File: config.mk
export PLATFORM = ihp-sg13g2
export DESIGN_NAME = enable_gated_wr_buffer
export DESIGN_NICKNAME = d
export VERILOG_FILES = /design/src/rtl/enable_gated_wr_buffer.sv
export SDC_FILE = /design/constraint.sdc
export NUM_CORES = 1
export LEC_CHECK = 0
export BUFFER_PORTS_ARGS = -buffer_cell sg13g2_buf_2
export CAP_MARGIN = 20
export CORE_MARGIN = 25
export CORE_UTILIZATION = 59
export DETAILED_ROUTE_END_ITERATION = 10
export PLACE_DENSITY = 0.91
export SLEW_MARGIN = 20
export SYNTH_ARGS = -nofsm -noshare
export SYNTH_HDL_FRONTEND = slang
export SYNTH_SLANG_ARGS = --single-unit
File: constraint.sdc
create_clock -name clk -period 1.16 [get_ports clk]
set_input_delay 0.232 -clock clk [delete_from_list [all_inputs] [get_ports clk]]
set_output_delay 0.232 -clock clk [all_outputs]
set_load 0.01 [all_outputs]
File: src/rtl/enable_gated_wr_buffer.sv
// enable_gated_wr_buffer: synchronous FIFO that stores a write only when both
// write and enable are high. A write with enable low is never stored. It sets a
// sticky illegal_wr flag and bumps a saturating violation counter.
module enable_gated_wr_buffer #(
    parameter int unsigned DATA_W = 8,
    parameter int unsigned DEPTH  = 8,
    parameter int unsigned ERR_W  = 8
) (
    input  logic                       clk,
    input  logic                       rst_n,
    input  logic                       enable,
    input  logic                       write,
    input  logic [DATA_W-1:0]          wr_data,
    input  logic                       read,
    output logic [DATA_W-1:0]          rd_data,
    output logic                       rd_valid,
    output logic                       full,
    output logic                       empty,
    output logic [$clog2(DEPTH):0]     count,
    output logic                       illegal_wr,
    output logic                       overflow,
    output logic [ERR_W-1:0]           err_count,
    input  logic                       clr_err
);

    localparam int unsigned AW = $clog2(DEPTH);
    localparam int unsigned CW = AW + 1;

    logic [DATA_W-1:0] r_mem [DEPTH];
    logic [AW-1:0]     r_wptr;
    logic [AW-1:0]     r_rptr;
    logic [CW-1:0]     r_count;
    logic [DATA_W-1:0] r_rd_data;
    logic              r_rd_valid;
    logic              r_illegal;
    logic              r_overflow;
    logic [ERR_W-1:0]  r_err_cnt;

    logic              w_full;
    logic              w_empty;
    logic              w_rd_acc;
    logic              w_wr_acc;
    logic              w_illegal;
    logic              w_ovf;
    logic [CW-1:0]     w_count_nxt;
    logic [ERR_W-1:0]  w_err_nxt;

    // Status derived only from registered occupancy, so there is no input-to-status path.
    always_comb begin
        w_full  = (r_count == CW'(DEPTH));
        w_empty = (r_count == '0);
    end

    // Handshake decode: a read frees a slot, so a write on full is accepted alongside it.
    always_comb begin
        w_rd_acc  = read & ~w_empty;
        w_wr_acc  = write & enable & (~w_full | w_rd_acc);
        w_illegal = write & ~enable;
        w_ovf     = write & enable & w_full & ~w_rd_acc;
    end

    // Next occupancy and next violation count; clr_err loses to a same-cycle violation.
    always_comb begin
        w_count_nxt = r_count;
        if (w_wr_acc && !w_rd_acc) begin
            w_count_nxt = r_count + CW'(1);
        end else if (!w_wr_acc && w_rd_acc) begin
            w_count_nxt = r_count - CW'(1);
        end

        w_err_nxt = r_err_cnt;
        if (clr_err) begin
            w_err_nxt = w_illegal ? ERR_W'(1) : '0;
        end else if (w_illegal && (r_err_cnt != {ERR_W{1'b1}})) begin
            w_err_nxt = r_err_cnt + ERR_W'(1);
        end
    end

    // Storage array, deliberately left uncleared by reset.
    always_ff @(posedge clk) begin
        if (rst_n && w_wr_acc) begin
            r_mem[r_wptr] <= wr_data;
        end
    end

    // Pointers, occupancy, read data and error state with synchronous reset.
    always_ff @(posedge clk) begin
        if (!rst_n) begin
            r_wptr     <= '0;
            r_rptr     <= '0;
            r_count    <= '0;
            r_rd_data  <= '0;
            r_rd_valid <= 1'b0;
            r_illegal  <= 1'b0;
            r_overflow <= 1'b0;
            r_err_cnt  <= '0;
        end else begin
            r_count    <= w_count_nxt;
            r_rd_valid <= w_rd_acc;
            if (w_wr_acc) begin
                r_wptr <= r_wptr + AW'(1);
            end
            if (w_rd_acc) begin
                r_rd_data <= r_mem[r_rptr];
                r_rptr    <= r_rptr + AW'(1);
            end
            r_illegal  <= w_illegal | (r_illegal & ~clr_err);
            r_overflow <= w_ovf | (r_overflow & ~clr_err);
            r_err_cnt  <= w_err_nxt;
        end
    end

    // Output drive.
    always_comb begin
        rd_data    = r_rd_data;
        rd_valid   = r_rd_valid;
        full       = w_full;
        empty      = w_empty;
        count      = r_count;
        illegal_wr = r_illegal;
        overflow   = r_overflow;
        err_count  = r_err_cnt;
    end

endmodule

**Yosys cells after proc, flatten, opt, wreduce, memory -nomap -nowiden**

Memories as Yosys holds them, arrays and structs flattened. A register that Yosys moved wholly into a read port is not among the register bits.
Cells that the tools add are included.

- Register bits: 21
- Memory bits (writable): 64
- Bits of input ports: 14
- Output and inout port bits: 25
- Word-level logic and storage cells: 48
- Memories: 1

Memories:

| memory | words | width | read ports | clocked after Yosys merged registers in | write ports | RTL line | text |
|---|---|---|---|---|---|---|---|
| r_mem | 8 | 8 | 1 | 1 | 1 | 29 | `logic [DATA_W-1:0] r_mem [DEPTH];` |

- $add $sub $neg: 5
- Equality and inequality tests: 2
- Muxes and demuxes: 7
- Bitwise gates (word level): 16
- Reduce and logical (&&, ||, !) cells: 10

Operators with widths:

| operator | count |
|---|---|
| $mux W8 | 2 |
| $add A8 B1 Y8 const B | 1 |
| $and A1 B1 Y1 | 8 |
| $mux W4 | 2 |
| $ne A8 B8 Y1 const B | 1 |
| $add A3 B1 Y3 const B | 2 |
| $not A1 Y1 | 5 |
| $add A4 B1 Y4 const B | 1 |
| $eq A4 B4 Y1 const B | 1 |
| $logic_and A1 B1 Y1 | 4 |
| $logic_not A4 Y1 | 1 |
| $reduce_bool A2 Y1 | 2 |
| $sub A4 B1 Y4 const B | 1 |
| $logic_not A1 Y1 | 3 |
| $mux W1 | 3 |
| $or A1 B1 Y1 | 3 |

**Depth between registers and ports, before layout**

Gate-level depths: netlist of run 1.

- Depth after elaboration: 9
- Mapped depth: 7
- Mapped depth without buffers: 4

**Worst setup path after synthesis of run 1**

Ideal clock, no wire load.

- Kind: register to register
- From: reg r_count[0] (netlist: count[0])
- To: mem r_mem[2][3]
- Library setup time: 0.123 ns
- Arrival time: 0.985 ns
- Data required time: 1.037 ns
- Setup slack: 0.052 ns
- Cell stages (with the launch flop): 8
- Path buffers: 3
- Clock period less this slack: 1.108 ns
- Cell sequence: dfrbpq_1 > buf_8 > nand2b_2 > or4_1 > buf_8 > nand4_1 > buf_8 > mux2_2

- Word-level cells in the longest chain between the ends: 8
- Elaborated cells on any way between the ends: 10
- Classes of those cells: eq/ne: 1; mux: 2; bitwise: 5; reduce/logical: 2

RTL lines:

| element | RTL line | text |
|---|---|---|
| start, declared | 32 | `logic [CW-1:0] r_count;` |
| start signal, assigned | 98 | `r_count <= w_count_nxt;` |
| $logic_not A4 Y1 | 51 | `w_empty = (r_count == '0);` |
| $not A1 Y1 | 56 | `w_rd_acc = read & ~w_empty;` |
| $and A1 B1 Y1 | 56 |  |
| $or A1 B1 Y1 * | 57 | `w_wr_acc = write & enable & (~w_full \| w_rd_acc);` |
| $and A1 B1 Y1 * | 57 |  |
| $logic_and A1 B1 Y1 * | 81 | `if (rst_n && w_wr_acc) begin` |
| $mux W1 * | 81 |  |
| $mux W1 (implied by the code) * | 82 | `r_mem[r_wptr] <= wr_data;` |
| end, declared | 29 |  |

Every way passes the cells marked *; elsewhere a longest branch is shown, timed or not.

**Worst setup path after layout of run 1**

- From: reg r_count[1] (netlist: count[1])
- To: out empty

- Word-level cells in the longest chain between the ends: 1

RTL lines:

| element | RTL line | text |
|---|---|---|
| $logic_not A4 Y1 | 51 |  |
| end, declared | 18 | `output logic empty,` |

No other way between the ends.

==> results of run 1 <==
==> sequential cells by signal, indices dropped and copies added, names as in the netlist <==
register and cells:
r_mem 64, err_count 8, rd_data 8, count 4, r_rptr 3, r_wptr 3, illegal_wr 1, overflow 1
rd_valid 1
==> worst max-delay path: stages (launching register included) <==
cell	delay (ns)
sg13g2_dfrbpq_2	0.21
sg13g2_or4_2	0.27
sg13g2_inv_4	0.04
sg13g2_buf_8	0.07
==> routing by layer <==
layer   track usage, %  wire, um  vias up
Metal5               0        35        -
Metal1               -         -     1622
Metal2            18.7      8380     1484
Metal4           0.126      1170        3
Metal3            9.56      5760      158
==> how the worst max path moves through the flow <==
stage | from | end | slack, ns | depth (start not counted)
floorplan | count[0]$_SDFFE_PN0P_ | r_mem[2][3]$_DFFE_PP_ | 0.05 | 7
global placement | rst_n | r_mem[3][3]$_DFFE_PP_ | 0.01 | 6
detailed placement | rst_n | r_mem[7][5]$_DFFE_PP_ | -0.05 | 6
CTS | count[1]$_SDFFE_PN0P_ | empty | -0.01 | 3
global route | count[1]$_SDFFE_PN0P_ | overflow$_SDFF_PN0_ | -0.07 | 10
finish | count[1]$_SDFFE_PN0P_ | empty | 0.01 | 3
==> cell type report <==
class	instances	area [sq um]	area share (%)
Sequential cell	93	4560	46.4
Multi-Input combinational cell	222	3200	32.6
Timing Repair Buffer	87	896	9.13
Tie cell	93	675	6.87
Clock buffer	17	392	3.99
Inverter	13	76.2	0.776
Clock inverter	3	16.3	0.166
==> timing repair <==
action                     CTS  global route
setup endpoints to repair    2            60
setup buffers                1            10
gates resized for setup      4            11
hold endpoints to repair     0             0
pin swaps                    1             3
==> cells in the final DEF, fill, tap and decap left out, drive strengths merged, types with 3 or more instances in the layout <==
master,count
buf,104
tiehi,93
dfrbpq,93
mux2,69
a21oi,25
nor2,19
mux4,16
o21ai,16
inv,16
nor2b,12
and2,11
nand4,10
nand2,8
nor3,8
nand3,6
nor4,4
nand2b,3
==> power by group <==
group	switching (W)	internal (W)	total (W)
clock	0.000775	0.00105	0.00182
sequential	0.0000861	0.00462	0.00470
combinational	0.000268	0.000335	0.000603
==> kinds of logic after synthesis <==
logic type                after synthesis  share of synthesized area [%]
AOI/OAI and AO/OA                      46                           5.23
and+or+nand+nor                        88                           9.98
muxes                                  85                           22.4
other                                   1                         0.0871
xor gates and xnor gates                3                          0.523
DFF                                    93                           54.7
buffers and inverters                  50                           7.08
==> stage by stage <==
stage | util (%) | setup WS [ns] | total power (W) | hold WS [ns]
finish | 71.0 | 0.0119 | 0.00713 | 0.149
global route | 71.0 | -0.0748 | 0.00734 | 0.123
CTS | 69.9 | -0.0114 | 0.00710 | 0.125
detailed placement | 66.9 | -0.0522 | 0.00531 | 0.293
global placement | 66.9 | 0.0150 | 0.00528 | 0.287
floorplan | - | 0.0521 | 0.00517 | 0.297
==> run_summary.xml, run 1 <==
<?xml version="1.0" encoding="UTF-8"?>
<metrics>
  <group name="run_status">
    <metric name="run_status" unit="">finished with violations</metric>
    <metric name="violations" unit="">max-fanout violations</metric>
  </group>
  <group name="critical_path">
    <metric name="critPathMaxFanout" unit="">5</metric>
    <metric name="reg2reg_to" unit="">r_mem[4][5]$_DFFE_PP_</metric>
    <metric name="reg2reg_from" unit="">count[0]$_SDFFE_PN0P_</metric>
    <metric name="r2r_slack" unit="ns">0.02</metric>
    <metric name="reg2regPathDepth" unit="">6</metric>
    <metric name="kind_of_start_point_of_the_critical_path" unit="">flip-flop</metric>
    <metric name="worst_ep_arrival_time" unit="ns">0.92</metric>
    <metric name="timing.critical_path.to_type" unit="">primary output</metric>
    <metric name="worst-endpoint-required" unit="ns">0.93</metric>
    <metric name="worst-setup-path-type" unit="">reg -&gt; out</metric>
  </group>
  <group name="yosys">
    <metric name="synthDominantAreaCellType" unit="">sg13g2_dfrbpq_1</metric>
    <metric name="synth_sequential_area_ratio" unit="%">54.7</metric>
    <metric name="synth-seq-cells" unit="">93</metric>
    <metric name="ys_warn_count" unit="">1</metric>
    <metric name="yosys.cell_count.top_type" unit="">sg13g2_dfrbpq_1</metric>
    <metric name="postSynthCellCount" unit="">366</metric>
    <metric name="synthesis.area" unit="sq um">8330</metric>
    <metric name="synth_largest_type_area_fraction" unit="%">54.7</metric>
    <metric name="number_of_library_cell_types_mapped_by_synthesis" unit="">37</metric>
    <metric name="post_synth_most_frequent_cells" unit="">sg13g2_dfrbpq_1 (93), sg13g2_mux2_1 (66), sg13g2_a21oi_1 (25)</metric>
    <metric name="ys_top_cells_by_area" unit="">sg13g2_dfrbpq_1 (55%), sg13g2_mux2_1 (14%), sg13g2_mux4_1 (7.3%)</metric>
    <metric name="yosys_most_used_dff" unit="">sg13g2_dfrbpq_1</metric>
    <metric name="synth_area_per_cell" unit="sq um">22.8</metric>
  </group>
  <group name="global_routing">
    <metric name="grt_usage" unit="%">6.83</metric>
    <metric name="first_global_vias" unit="">3283</metric>
    <metric name="grt_remaining_overflow" unit="">0</metric>
    <metric name="grt_start_max_net_pins" unit="">17</metric>
    <metric name="grt_pass1_wl" unit="um">22000</metric>
    <metric name="number_of_antenna_violations_at_the_first_check_in_global_routing" unit="">0</metric>
  </group>
  <group name="timing">
    <metric name="max_clock_freq" unit="MHz">871</metric>
    <metric name="unrepaired_setup_endpoints_after_global_routing" unit="">yes</metric>
    <metric name="setup_tns" unit="ns">0</metric>
    <metric name="hold_violations" unit="">0</metric>
    <metric name="timing.final.setup_violations" unit="">0</metric>
    <metric name="timing.clock.skew" unit="ns">0.00436</metric>
    <metric name="slew_headroom" unit="%">89.2</metric>
    <metric name="timing.final.max_slew_violations" unit="">0</metric>
    <metric name="worst-slew-pin-transition" unit="ns">0.272</metric>
    <metric name="finalWorstPathRequiredPeriod" unit="ns">1.15</metric>
    <metric name="number_of_max_fanout_violations_in_the_final_report" unit="">1</metric>
    <metric name="min_period_over_period" unit="%">99.0</metric>
  </group>
  <group name="final_layout">
    <metric name="finish.cell_count_without_fillers" unit="">528</metric>
    <metric name="final_layout_size_suffix_gt1_share" unit="%">16.5</metric>
    <metric name="n_antenna_cell" unit="">0</metric>
    <metric name="synthToLayoutAreaGrowth" unit="%">17.9</metric>
    <metric name="postLayoutCellArea" unit="sq um">9820</metric>
    <metric name="design.final.nets" unit="">541</metric>
    <metric name="fill_cells" unit="">555</metric>
  </group>
  <group name="place">
    <metric name="place.port_buffers" unit="">38</metric>
    <metric name="numPlacedInstances" unit="">498</metric>
    <metric name="globalplace.congestion" unit="">0.509</metric>
    <metric name="detailedPlacementHpwl" unit="um">10300</metric>
    <metric name="dpl-instance-area" unit="sq um">9250</metric>
  </group>
  <group name="floorplanning">
    <metric name="row_count" unit="">31</metric>
    <metric name="pin_count" unit="">39</metric>
    <metric name="design.core.area" unit="sq um">13800</metric>
    <metric name="die_area" unit="sq um">28500</metric>
    <metric name="die_width" unit="um">169</metric>
    <metric name="tapCellCount" unit="">0</metric>
    <metric name="initial_utilization" unit="%">60.2</metric>
    <metric name="fp.dieH" unit="um">169</metric>
  </group>
  <group name="job">
    <metric name="max_cap_violations" unit="">0</metric>
  </group>
  <group name="route">
    <metric name="routed_via_density" unit="">6.19</metric>
    <metric name="detail_route.iter0.violations" unit="">311</metric>
    <metric name="post_drt_wl_per_cell" unit="um">29.1</metric>
    <metric name="pre_repair_dr_iteration_count" unit="">4</metric>
    <metric name="ant_nets" unit="">0</metric>
    <metric name="drt_wl_total" unit="um">15300</metric>
    <metric name="drc" unit="">0</metric>
    <metric name="number_of_vias_in_the_routed_layout" unit="">3267</metric>
  </group>
  <group name="power_and_ir_drop">
    <metric name="power.density" unit="nW/um^2">726</metric>
    <metric name="ir_drop" unit="V">0.00632</metric>
    <metric name="leakage" unit="nW">322</metric>
  </group>
  <group name="clock_network">
    <metric name="cts_root_buffer" unit="">sg13g2_buf_4</metric>
    <metric name="inserted_clock_buffers" unit="">17</metric>
    <metric name="cts_tree" unit="">done</metric>
    <metric name="ctsHoldBuffers" unit="">0</metric>
    <metric name="cts-htree-levels" unit="">4</metric>
    <metric name="clock_latency" unit="ns">0.33</metric>
    <metric name="cts_buffer_depth" unit="">2</metric>
    <metric name="sinks_on_clock_net" unit="">93</metric>
    <metric name="cts.reportedPaths.clkPinSlew" unit="ns">0.04</metric>
  </group>
  <group name="min_path">
    <metric name="holdCritPathClass" unit="">in -&gt; reg</metric>
    <metric name="worstHoldPathCells" unit="">2</metric>
    <metric name="worst_hold_path.endpoint" unit="">r_mem[1][3]$_DFFE_PP_</metric>
    <metric name="hold_start" unit="">wr_data[3]</metric>
  </group>
</metrics>
Power figures use the tool's default switching activity.
==> run 2, diff against run 1 <==
--- a/config.mk
+++ b/config.mk
@@ -11,6 +11,7 @@
 export CORE_UTILIZATION = 59
 export DETAILED_ROUTE_END_ITERATION = 10
 export PLACE_DENSITY = 0.91
+export RECOVER_POWER = 25
 export SLEW_MARGIN = 20
 export SYNTH_ARGS = -nofsm -noshare
 export SYNTH_HDL_FRONTEND = slang
==> run 2 against run 1 <==
The run still ends with max-fanout violations unresolved. Critical path depth stayed put. Utilization is 0.26 points lower. Routed wire length hardly changed. Non-clock buffer count stayed put. Critical endpoint unchanged. Via count is 0.64% higher. Maximum frequency is 0.22% higher. First-iteration DRC count is 11% lower. Power hardly changed. Combinational power is 1% lower. Design area is 0.37% lower. Count of clock-buffer cells in the layout stayed put. Clock skew is 0.0035 ns higher.
==> run_summary.xml, run 2 (same netlist as run 1, synthesis figures left out) <==
<?xml version="1.0" encoding="UTF-8"?>
<metrics>
  <group name="global_routing">
    <metric name="first_global_vias" unit="">3283</metric>
    <metric name="grt_usage" unit="%">6.83</metric>
    <metric name="grt_start_max_net_pins" unit="">17</metric>
    <metric name="number_of_antenna_violations_at_the_first_check_in_global_routing" unit="">0</metric>
    <metric name="grt_remaining_overflow" unit="">0</metric>
    <metric name="grt_pass1_wl" unit="um">22000</metric>
  </group>
  <group name="timing">
    <metric name="hold_violations" unit="">0</metric>
    <metric name="min_period_over_period" unit="%">98.8</metric>
    <metric name="timing.final.setup_violations" unit="">0</metric>
    <metric name="worst-slew-pin-transition" unit="ns">0.265</metric>
    <metric name="max_clock_freq" unit="MHz">873</metric>
    <metric name="timing.final.max_slew_violations" unit="">0</metric>
    <metric name="number_of_max_fanout_violations_in_the_final_report" unit="">1</metric>
    <metric name="unrepaired_setup_endpoints_after_global_routing" unit="">yes</metric>
    <metric name="finalWorstPathRequiredPeriod" unit="ns">1.15</metric>
    <metric name="slew_headroom" unit="%">89.4</metric>
    <metric name="timing.clock.skew" unit="ns">0.00787</metric>
  </group>
  <group name="floorplanning">
    <metric name="die_area" unit="sq um">28500</metric>
    <metric name="pin_count" unit="">39</metric>
    <metric name="fp.dieH" unit="um">169</metric>
    <metric name="row_count" unit="">31</metric>
    <metric name="tapCellCount" unit="">0</metric>
    <metric name="design.core.area" unit="sq um">13800</metric>
    <metric name="die_width" unit="um">169</metric>
    <metric name="initial_utilization" unit="%">60.2</metric>
  </group>
  <group name="clock_network">
    <metric name="sinks_on_clock_net" unit="">93</metric>
    <metric name="clock_latency" unit="ns">0.34</metric>
    <metric name="inserted_clock_buffers" unit="">17</metric>
    <metric name="cts-htree-levels" unit="">4</metric>
    <metric name="cts_buffer_depth" unit="">2</metric>
    <metric name="cts.reportedPaths.clkPinSlew" unit="ns">0.04</metric>
    <metric name="cts_tree" unit="">done</metric>
    <metric name="ctsHoldBuffers" unit="">0</metric>
    <metric name="cts_root_buffer" unit="">sg13g2_buf_4</metric>
  </group>
  <group name="critical_path">
    <metric name="kind_of_start_point_of_the_critical_path" unit="">flip-flop</metric>
    <metric name="critPathMaxFanout" unit="">5</metric>
    <metric name="worst-setup-path-type" unit="">reg -&gt; out</metric>
    <metric name="reg2reg_from" unit="">count[0]$_SDFFE_PN0P_</metric>
    <metric name="reg2regPathDepth" unit="">6</metric>
    <metric name="worst-endpoint-required" unit="ns">0.93</metric>
    <metric name="crit_path_end" unit="">empty</metric>
    <metric name="critPathLaunch" unit="">count[1]$_SDFFE_PN0P_</metric>
    <metric name="worst_ep_arrival_time" unit="ns">0.91</metric>
    <metric name="timing.critical_path.to_type" unit="">primary output</metric>
    <metric name="r2r_slack" unit="ns">0.02</metric>
    <metric name="reg2reg_to" unit="">r_mem[6][0]$_DFFE_PP_</metric>
  </group>
  <group name="route">
    <metric name="highest_layer" unit="">Metal4</metric>
    <metric name="routed_via_density" unit="">6.23</metric>
    <metric name="route.layer.metal2.wl" unit="um">8330</metric>
    <metric name="drc" unit="">0</metric>
    <metric name="drt_wl_total" unit="um">15300</metric>
    <metric name="pre_repair_dr_iteration_count" unit="">4</metric>
    <metric name="detail_route.iter0.violations" unit="">276</metric>
    <metric name="post_drt_wl_per_cell" unit="um">29.1</metric>
    <metric name="routed-wl-metal3" unit="um">5850</metric>
    <metric name="number_of_vias_in_the_routed_layout" unit="">3288</metric>
    <metric name="ant_nets" unit="">0</metric>
    <metric name="dr_wl_metal4" unit="um">1170</metric>
  </group>
  <group name="run_status">
    <metric name="violations" unit="">max-fanout violations</metric>
    <metric name="run_status" unit="">finished with violations</metric>
  </group>
  <group name="place">
    <metric name="detailedPlacementHpwl" unit="um">10300</metric>
    <metric name="place.port_buffers" unit="">38</metric>
    <metric name="globalplace.congestion" unit="">0.509</metric>
    <metric name="dpl-instance-area" unit="sq um">9250</metric>
  </group>
  <group name="final_layout">
    <metric name="design.final.nets" unit="">541</metric>
    <metric name="mostFrequentLayoutCell" unit="">sg13g2_tiehi</metric>
    <metric name="postLayoutCellArea" unit="sq um">9780</metric>
    <metric name="synthToLayoutAreaGrowth" unit="%">17.4</metric>
    <metric name="layout.core_utilization" unit="%">70.7</metric>
    <metric name="final_cell_mix" unit="">sg13g2_tiehi (93), sg13g2_dfrbpq_1 (91), sg13g2_mux2_1 (66)</metric>
    <metric name="max_ffs_per_register" unit="">64</metric>
    <metric name="final_layout_size_suffix_gt1_share" unit="%">12.7</metric>
    <metric name="n_antenna_cell" unit="">0</metric>
    <metric name="fill_cells" unit="">566</metric>
    <metric name="regMostFlops" unit="">r_mem</metric>
  </group>
  <group name="power_and_ir_drop">
    <metric name="power.density" unit="nW/um^2">729</metric>
    <metric name="ir_drop" unit="V">0.00657</metric>
    <metric name="leakage" unit="nW">321</metric>
  </group>
  <group name="job">
    <metric name="max_cap_violations" unit="">0</metric>
  </group>
  <group name="min_path">
    <metric name="hold_start" unit="">wr_data[3]</metric>
    <metric name="holdCritPathClass" unit="">in -&gt; reg</metric>
  </group>
</metrics>
## run 2: final cells by class
| type | count | area, sq um | area share [%] |
|---|---|---|---|
| Multi-Input combinational cell | 222 | 3200 | 32.7 |
| Inverter | 13 | 76.2 | 0.779 |
| Sequential cell | 93 | 4560 | 46.6 |
| Clock buffer | 17 | 392 | 4.01 |
| Clock inverter | 3 | 16.3 | 0.167 |
| Timing Repair Buffer | 87 | 860 | 8.79 |
| Tie cell | 93 | 675 | 6.90 |
## run 2: per-layer routing
layer	vias to the layer above	track usage (%)
Metal1	1623	-
Metal2	1509	18.7
Metal3	156	9.56
Metal4	0	0.126
Metal5	-	0
## run 2: report_power, final
| part | internal [W] | switching [W] | total, W |
|---|---|---|---|
| sequential | 0.00462 | 0.0000863 | 0.00470 |
| combinational | 0.000329 | 0.000268 | 0.000597 |
| clock | 0.00105 | 0.000778 | 0.00183 |
| total | 0.00599 | 0.00113 | 0.00713 |
## run 2: worst max-delay path: stages (launching register included)
cell	delay, ns
sg13g2_dfrbpq_2	0.21
sg13g2_or4_2	0.27
sg13g2_inv_4	0.04
sg13g2_buf_8	0.07
## run 2: worst min path at each step
stage,end,slack (ns),depth (start not counted)
after floorplan,err_count[7]$_SDFFE_PN0P_,0.30,2
after global placement,err_count[7]$_SDFFE_PN0P_,0.29,2
after detailed placement,err_count[7]$_SDFFE_PN0P_,0.29,2
after CTS,illegal_wr$_SDFF_PN0_,0.12,4
after global routing,r_mem[1][3]$_DFFE_PP_,0.12,2
final,r_mem[1][3]$_DFFE_PP_,0.15,2
## run 2: metrics by stage
stage / TNS, ns / setup slack [ns] / hold WS, ns / power [W] / instances
global placement: 0 / 0.0150 / 0.287 / 0.00528 / 498
CTS: -0.0114 / -0.0114 / 0.125 / 0.00710 / 518
finish: 0 / 0.0145 / 0.146 / 0.00713 / 528
global route: -0.559 / -0.0748 / 0.123 / 0.00733 / 528
detailed placement: -0.693 / -0.0522 / 0.293 / 0.00531 / 498
floorplan: 0 / 0.0521 / 0.297 / 0.00517 / 458
## run 2: what timing repair did
item,CTS,global route
pin swaps,1,3
gates resized for setup,4,11
setup buffers,1,10
setup endpoints to repair,2,60
==> run 3, diff against run 2 <==
--- a/config.mk
+++ b/config.mk
@@ -10,7 +10,7 @@
 export CORE_MARGIN = 25
 export CORE_UTILIZATION = 59
 export DETAILED_ROUTE_END_ITERATION = 10
-export PLACE_DENSITY = 0.91
+export PLACE_DENSITY_LB_ADDON = 0.25
 export RECOVER_POWER = 25
 export SLEW_MARGIN = 20
 export SYNTH_ARGS = -nofsm -noshare
==> run 3 against run 2 <==
The run still ends with max-fanout violations unresolved. Cell count is 1.1% lower. Clock power hardly changed. Critical endpoint unchanged. Critical path type unchanged. Clock skew hardly changed.
==> run_summary.xml, run 3 (same netlist as run 1, synthesis figures left out) <==
<?xml version="1.0" encoding="UTF-8"?>
<metrics>
  <group name="run_status">
    <metric name="run_status" unit="">finished with violations</metric>
    <metric name="violations" unit="">max-fanout violations</metric>
  </group>
  <group name="final_layout">
    <metric name="mostFrequentLayoutCell" unit="">sg13g2_tiehi</metric>
    <metric name="n_antenna_cell" unit="">0</metric>
    <metric name="synthToLayoutAreaGrowth" unit="%">16.8</metric>
    <metric name="final_cell_mix" unit="">sg13g2_tiehi (93), sg13g2_dfrbpq_1 (90), sg13g2_mux2_1 (66)</metric>
    <metric name="fill_cells" unit="">609</metric>
    <metric name="layout.core_utilization" unit="%">70.3</metric>
    <metric name="regMostFlops" unit="">r_mem</metric>
    <metric name="final_layout_size_suffix_gt1_share" unit="%">14.2</metric>
    <metric name="max_ffs_per_register" unit="">64</metric>
    <metric name="design.final.nets" unit="">535</metric>
    <metric name="postLayoutCellArea" unit="sq um">9730</metric>
  </group>
  <group name="critical_path">
    <metric name="r2r_slack" unit="ns">0.05</metric>
    <metric name="cp_top_family" unit="">simple AND/OR/NAND/NOR gates</metric>
    <metric name="critical_path_cell_count" unit="">3</metric>
    <metric name="worst_ep_arrival_time" unit="ns">0.92</metric>
    <metric name="reg2reg_from" unit="">count[0]$_SDFFE_PN0P_</metric>
    <metric name="timing.critical_path.to_type" unit="">primary output</metric>
    <metric name="critPathLaunch" unit="">count[2]$_SDFFE_PN0P_</metric>
    <metric name="max_stage_delay" unit="ns">0.28</metric>
    <metric name="worst-setup-path-type" unit="">reg -&gt; out</metric>
    <metric name="standard_cell_with_the_maximum_stage_delay_on_the_critical_path" unit="">sg13g2_or4_2</metric>
    <metric name="reg2regPathDepth" unit="">5</metric>
    <metric name="critical_path.n_buffers_inverters" unit="">2</metric>
    <metric name="worstPathCellList" unit="">or4_2, inv_2, buf_2</metric>
    <metric name="crit_path_end" unit="">empty</metric>
    <metric name="critPathMaxFanout" unit="">4</metric>
    <metric name="worst-endpoint-required" unit="ns">0.93</metric>
    <metric name="reg2reg_to" unit="">r_mem[4][0]$_DFFE_PP_</metric>
    <metric name="kind_of_start_point_of_the_critical_path" unit="">flip-flop</metric>
  </group>
  <group name="clock_network">
    <metric name="cts_buffer_depth" unit="">2</metric>
    <metric name="cts_root_buffer" unit="">sg13g2_buf_4</metric>
    <metric name="inserted_clock_buffers" unit="">17</metric>
    <metric name="cts.reportedPaths.clkPinSlew" unit="ns">0.04</metric>
    <metric name="clock_latency" unit="ns">0.34</metric>
    <metric name="cts_tree" unit="">done</metric>
    <metric name="sinks_on_clock_net" unit="">93</metric>
    <metric name="ctsHoldBuffers" unit="">0</metric>
    <metric name="cts-htree-levels" unit="">4</metric>
  </group>
  <group name="timing">
    <metric name="unrepaired_setup_endpoints_after_global_routing" unit="">yes</metric>
    <metric name="min_period_over_period" unit="%">99.5</metric>
    <metric name="number_of_max_fanout_violations_in_the_final_report" unit="">1</metric>
    <metric name="worst-slew-pin-transition" unit="ns">0.244</metric>
    <metric name="hold_violations" unit="">0</metric>
    <metric name="timing.final.setup_violations" unit="">0</metric>
    <metric name="timing.final.max_slew_violations" unit="">0</metric>
    <metric name="slew_headroom" unit="%">90.3</metric>
    <metric name="timing.clock.skew" unit="ns">0.00773</metric>
    <metric name="max_clock_freq" unit="MHz">867</metric>
    <metric name="finalWorstPathRequiredPeriod" unit="ns">1.15</metric>
  </group>
  <group name="global_routing">
    <metric name="grt_usage" unit="%">6.52</metric>
    <metric name="first_global_vias" unit="">3208</metric>
    <metric name="grt_start_max_net_pins" unit="">17</metric>
    <metric name="number_of_antenna_violations_at_the_first_check_in_global_routing" unit="">0</metric>
    <metric name="grt_pass1_wl" unit="um">21100</metric>
    <metric name="grt_remaining_overflow" unit="">0</metric>
  </group>
  <group name="floorplanning">
    <metric name="die_width" unit="um">169</metric>
    <metric name="pin_count" unit="">39</metric>
    <metric name="initial_utilization" unit="%">60.2</metric>
    <metric name="design.core.area" unit="sq um">13800</metric>
    <metric name="tapCellCount" unit="">0</metric>
    <metric name="fp.dieH" unit="um">169</metric>
    <metric name="row_count" unit="">31</metric>
    <metric name="die_area" unit="sq um">28500</metric>
  </group>
  <group name="place">
    <metric name="dpl-instance-area" unit="sq um">9250</metric>
    <metric name="place.port_buffers" unit="">38</metric>
    <metric name="globalplace.congestion" unit="">0.494</metric>
    <metric name="detailedPlacementHpwl" unit="um">9940</metric>
  </group>
  <group name="power_and_ir_drop">
    <metric name="leakage" unit="nW">317</metric>
    <metric name="power.density" unit="nW/um^2">728</metric>
    <metric name="ir_drop" unit="V">0.00796</metric>
  </group>
  <group name="route">
    <metric name="number_of_vias_in_the_routed_layout" unit="">3014</metric>
    <metric name="ant_nets" unit="">0</metric>
    <metric name="routed-wl-metal3" unit="um">5760</metric>
    <metric name="detail_route.iter0.violations" unit="">241</metric>
    <metric name="post_drt_wl_per_cell" unit="um">25.3</metric>
    <metric name="pre_repair_dr_iteration_count" unit="">4</metric>
    <metric name="drc" unit="">0</metric>
    <metric name="routed_via_density" unit="">5.77</metric>
    <metric name="dr_wl_metal4" unit="um">205</metric>
    <metric name="route.layer.metal2.wl" unit="um">7230</metric>
    <metric name="drt_wl_total" unit="um">13200</metric>
  </group>
  <group name="job">
    <metric name="max_cap_violations" unit="">0</metric>
  </group>
  <group name="min_path">
    <metric name="holdCritPathClass" unit="">in -&gt; reg</metric>
  </group>
</metrics>
run 3: changes by cell type in the layout (fill, tap and decap cells not counted):
| cell | delta |
|---|---|
| sg13g2_inv_4 | -1 |
| sg13g2_inv_2 | +2 |
| sg13g2_nor4_1 | +1 |
| sg13g2_inv_1 | -1 |
| sg13g2_dfrbpq_2 | +1 |
| sg13g2_buf_4 | -4 |
| sg13g2_buf_8 | +1 |
| sg13g2_dfrbpq_1 | -1 |
| sg13g2_nor4_2 | -1 |
| sg13g2_buf_2 | +9 |
| sg13g2_buf_1 | -12 |
run 3: power by group:
| group | total, W | internal (W) | switching, W |
|---|---|---|---|
| registers | 0.00469 | 0.00462 | 0.0000749 |
| clock network | 0.00181 | 0.00105 | 0.000760 |
| logic | 0.000583 | 0.000327 | 0.000255 |
| total | 0.00708 | 0.00599 | 0.00109 |
run 3: what timing repair did:
item	in CTS	in global routing
hold endpoints to repair	0	0
gates resized for setup	8	4
pin swaps	2	5
endpoints found under the setup margin	3	48
setup buffers	3	4
gates cloned	0	0
run 3: metal layers:
metal | part of all wire, % | global-route usage (%) | vias up
Metal5 | 0 | 0 | -
Metal2 | 55 | 16.6 | 1363
Metal4 | 1.6 | 0.0316 | 0
Metal1 | - | - | 1605
Metal3 | 44 | 10.2 | 46
run 3: worst min path at each step:
stage                              startpoint                         to  slack, ns  cells after the start
floorplan           err_count[7]$_SDFFE_PN0P_  err_count[7]$_SDFFE_PN0P_       0.30                      2
global placement    err_count[7]$_SDFFE_PN0P_  err_count[7]$_SDFFE_PN0P_       0.30                      2
detailed placement      r_mem[1][2]$_DFFE_PP_      r_mem[1][2]$_DFFE_PP_       0.31                      1
CTS                                wr_data[4]      r_mem[5][4]$_DFFE_PP_       0.13                      2
global route                       wr_data[4]      r_mem[7][4]$_DFFE_PP_       0.12                      2
finish                             wr_data[4]      r_mem[3][4]$_DFFE_PP_       0.14                      2
run 3: area by class of cell:
| class | count | area (sq um) | share of cell area [%] |
|---|---|---|---|
| clock buffers | 17 | 392 | 4.03 |
| clock inverters | 3 | 16.3 | 0.168 |
| inverters | 13 | 74.4 | 0.764 |
| multi-input cells | 222 | 3190 | 32.8 |
| flip-flops and latches | 93 | 4560 | 46.9 |
| tie cells | 93 | 675 | 6.94 |
| repair buffers | 81 | 820 | 8.43 |
run 3: per-stage QoR:
step	TNS (ns)	hold WS (ns)	setup slack [ns]	total power, W	std cells
after CTS	-0.00341	0.130	-0.00341	0.00712	518
after global placement	0	0.296	0.0409	0.00530	496
after floorplan	0	0.297	0.0521	0.00517	458
after global routing	-0.298	0.122	-0.0379	0.00731	522
final	0	0.140	0.00620	0.00708	522
after detailed placement	-0.0530	0.311	-0.0120	0.00531	496
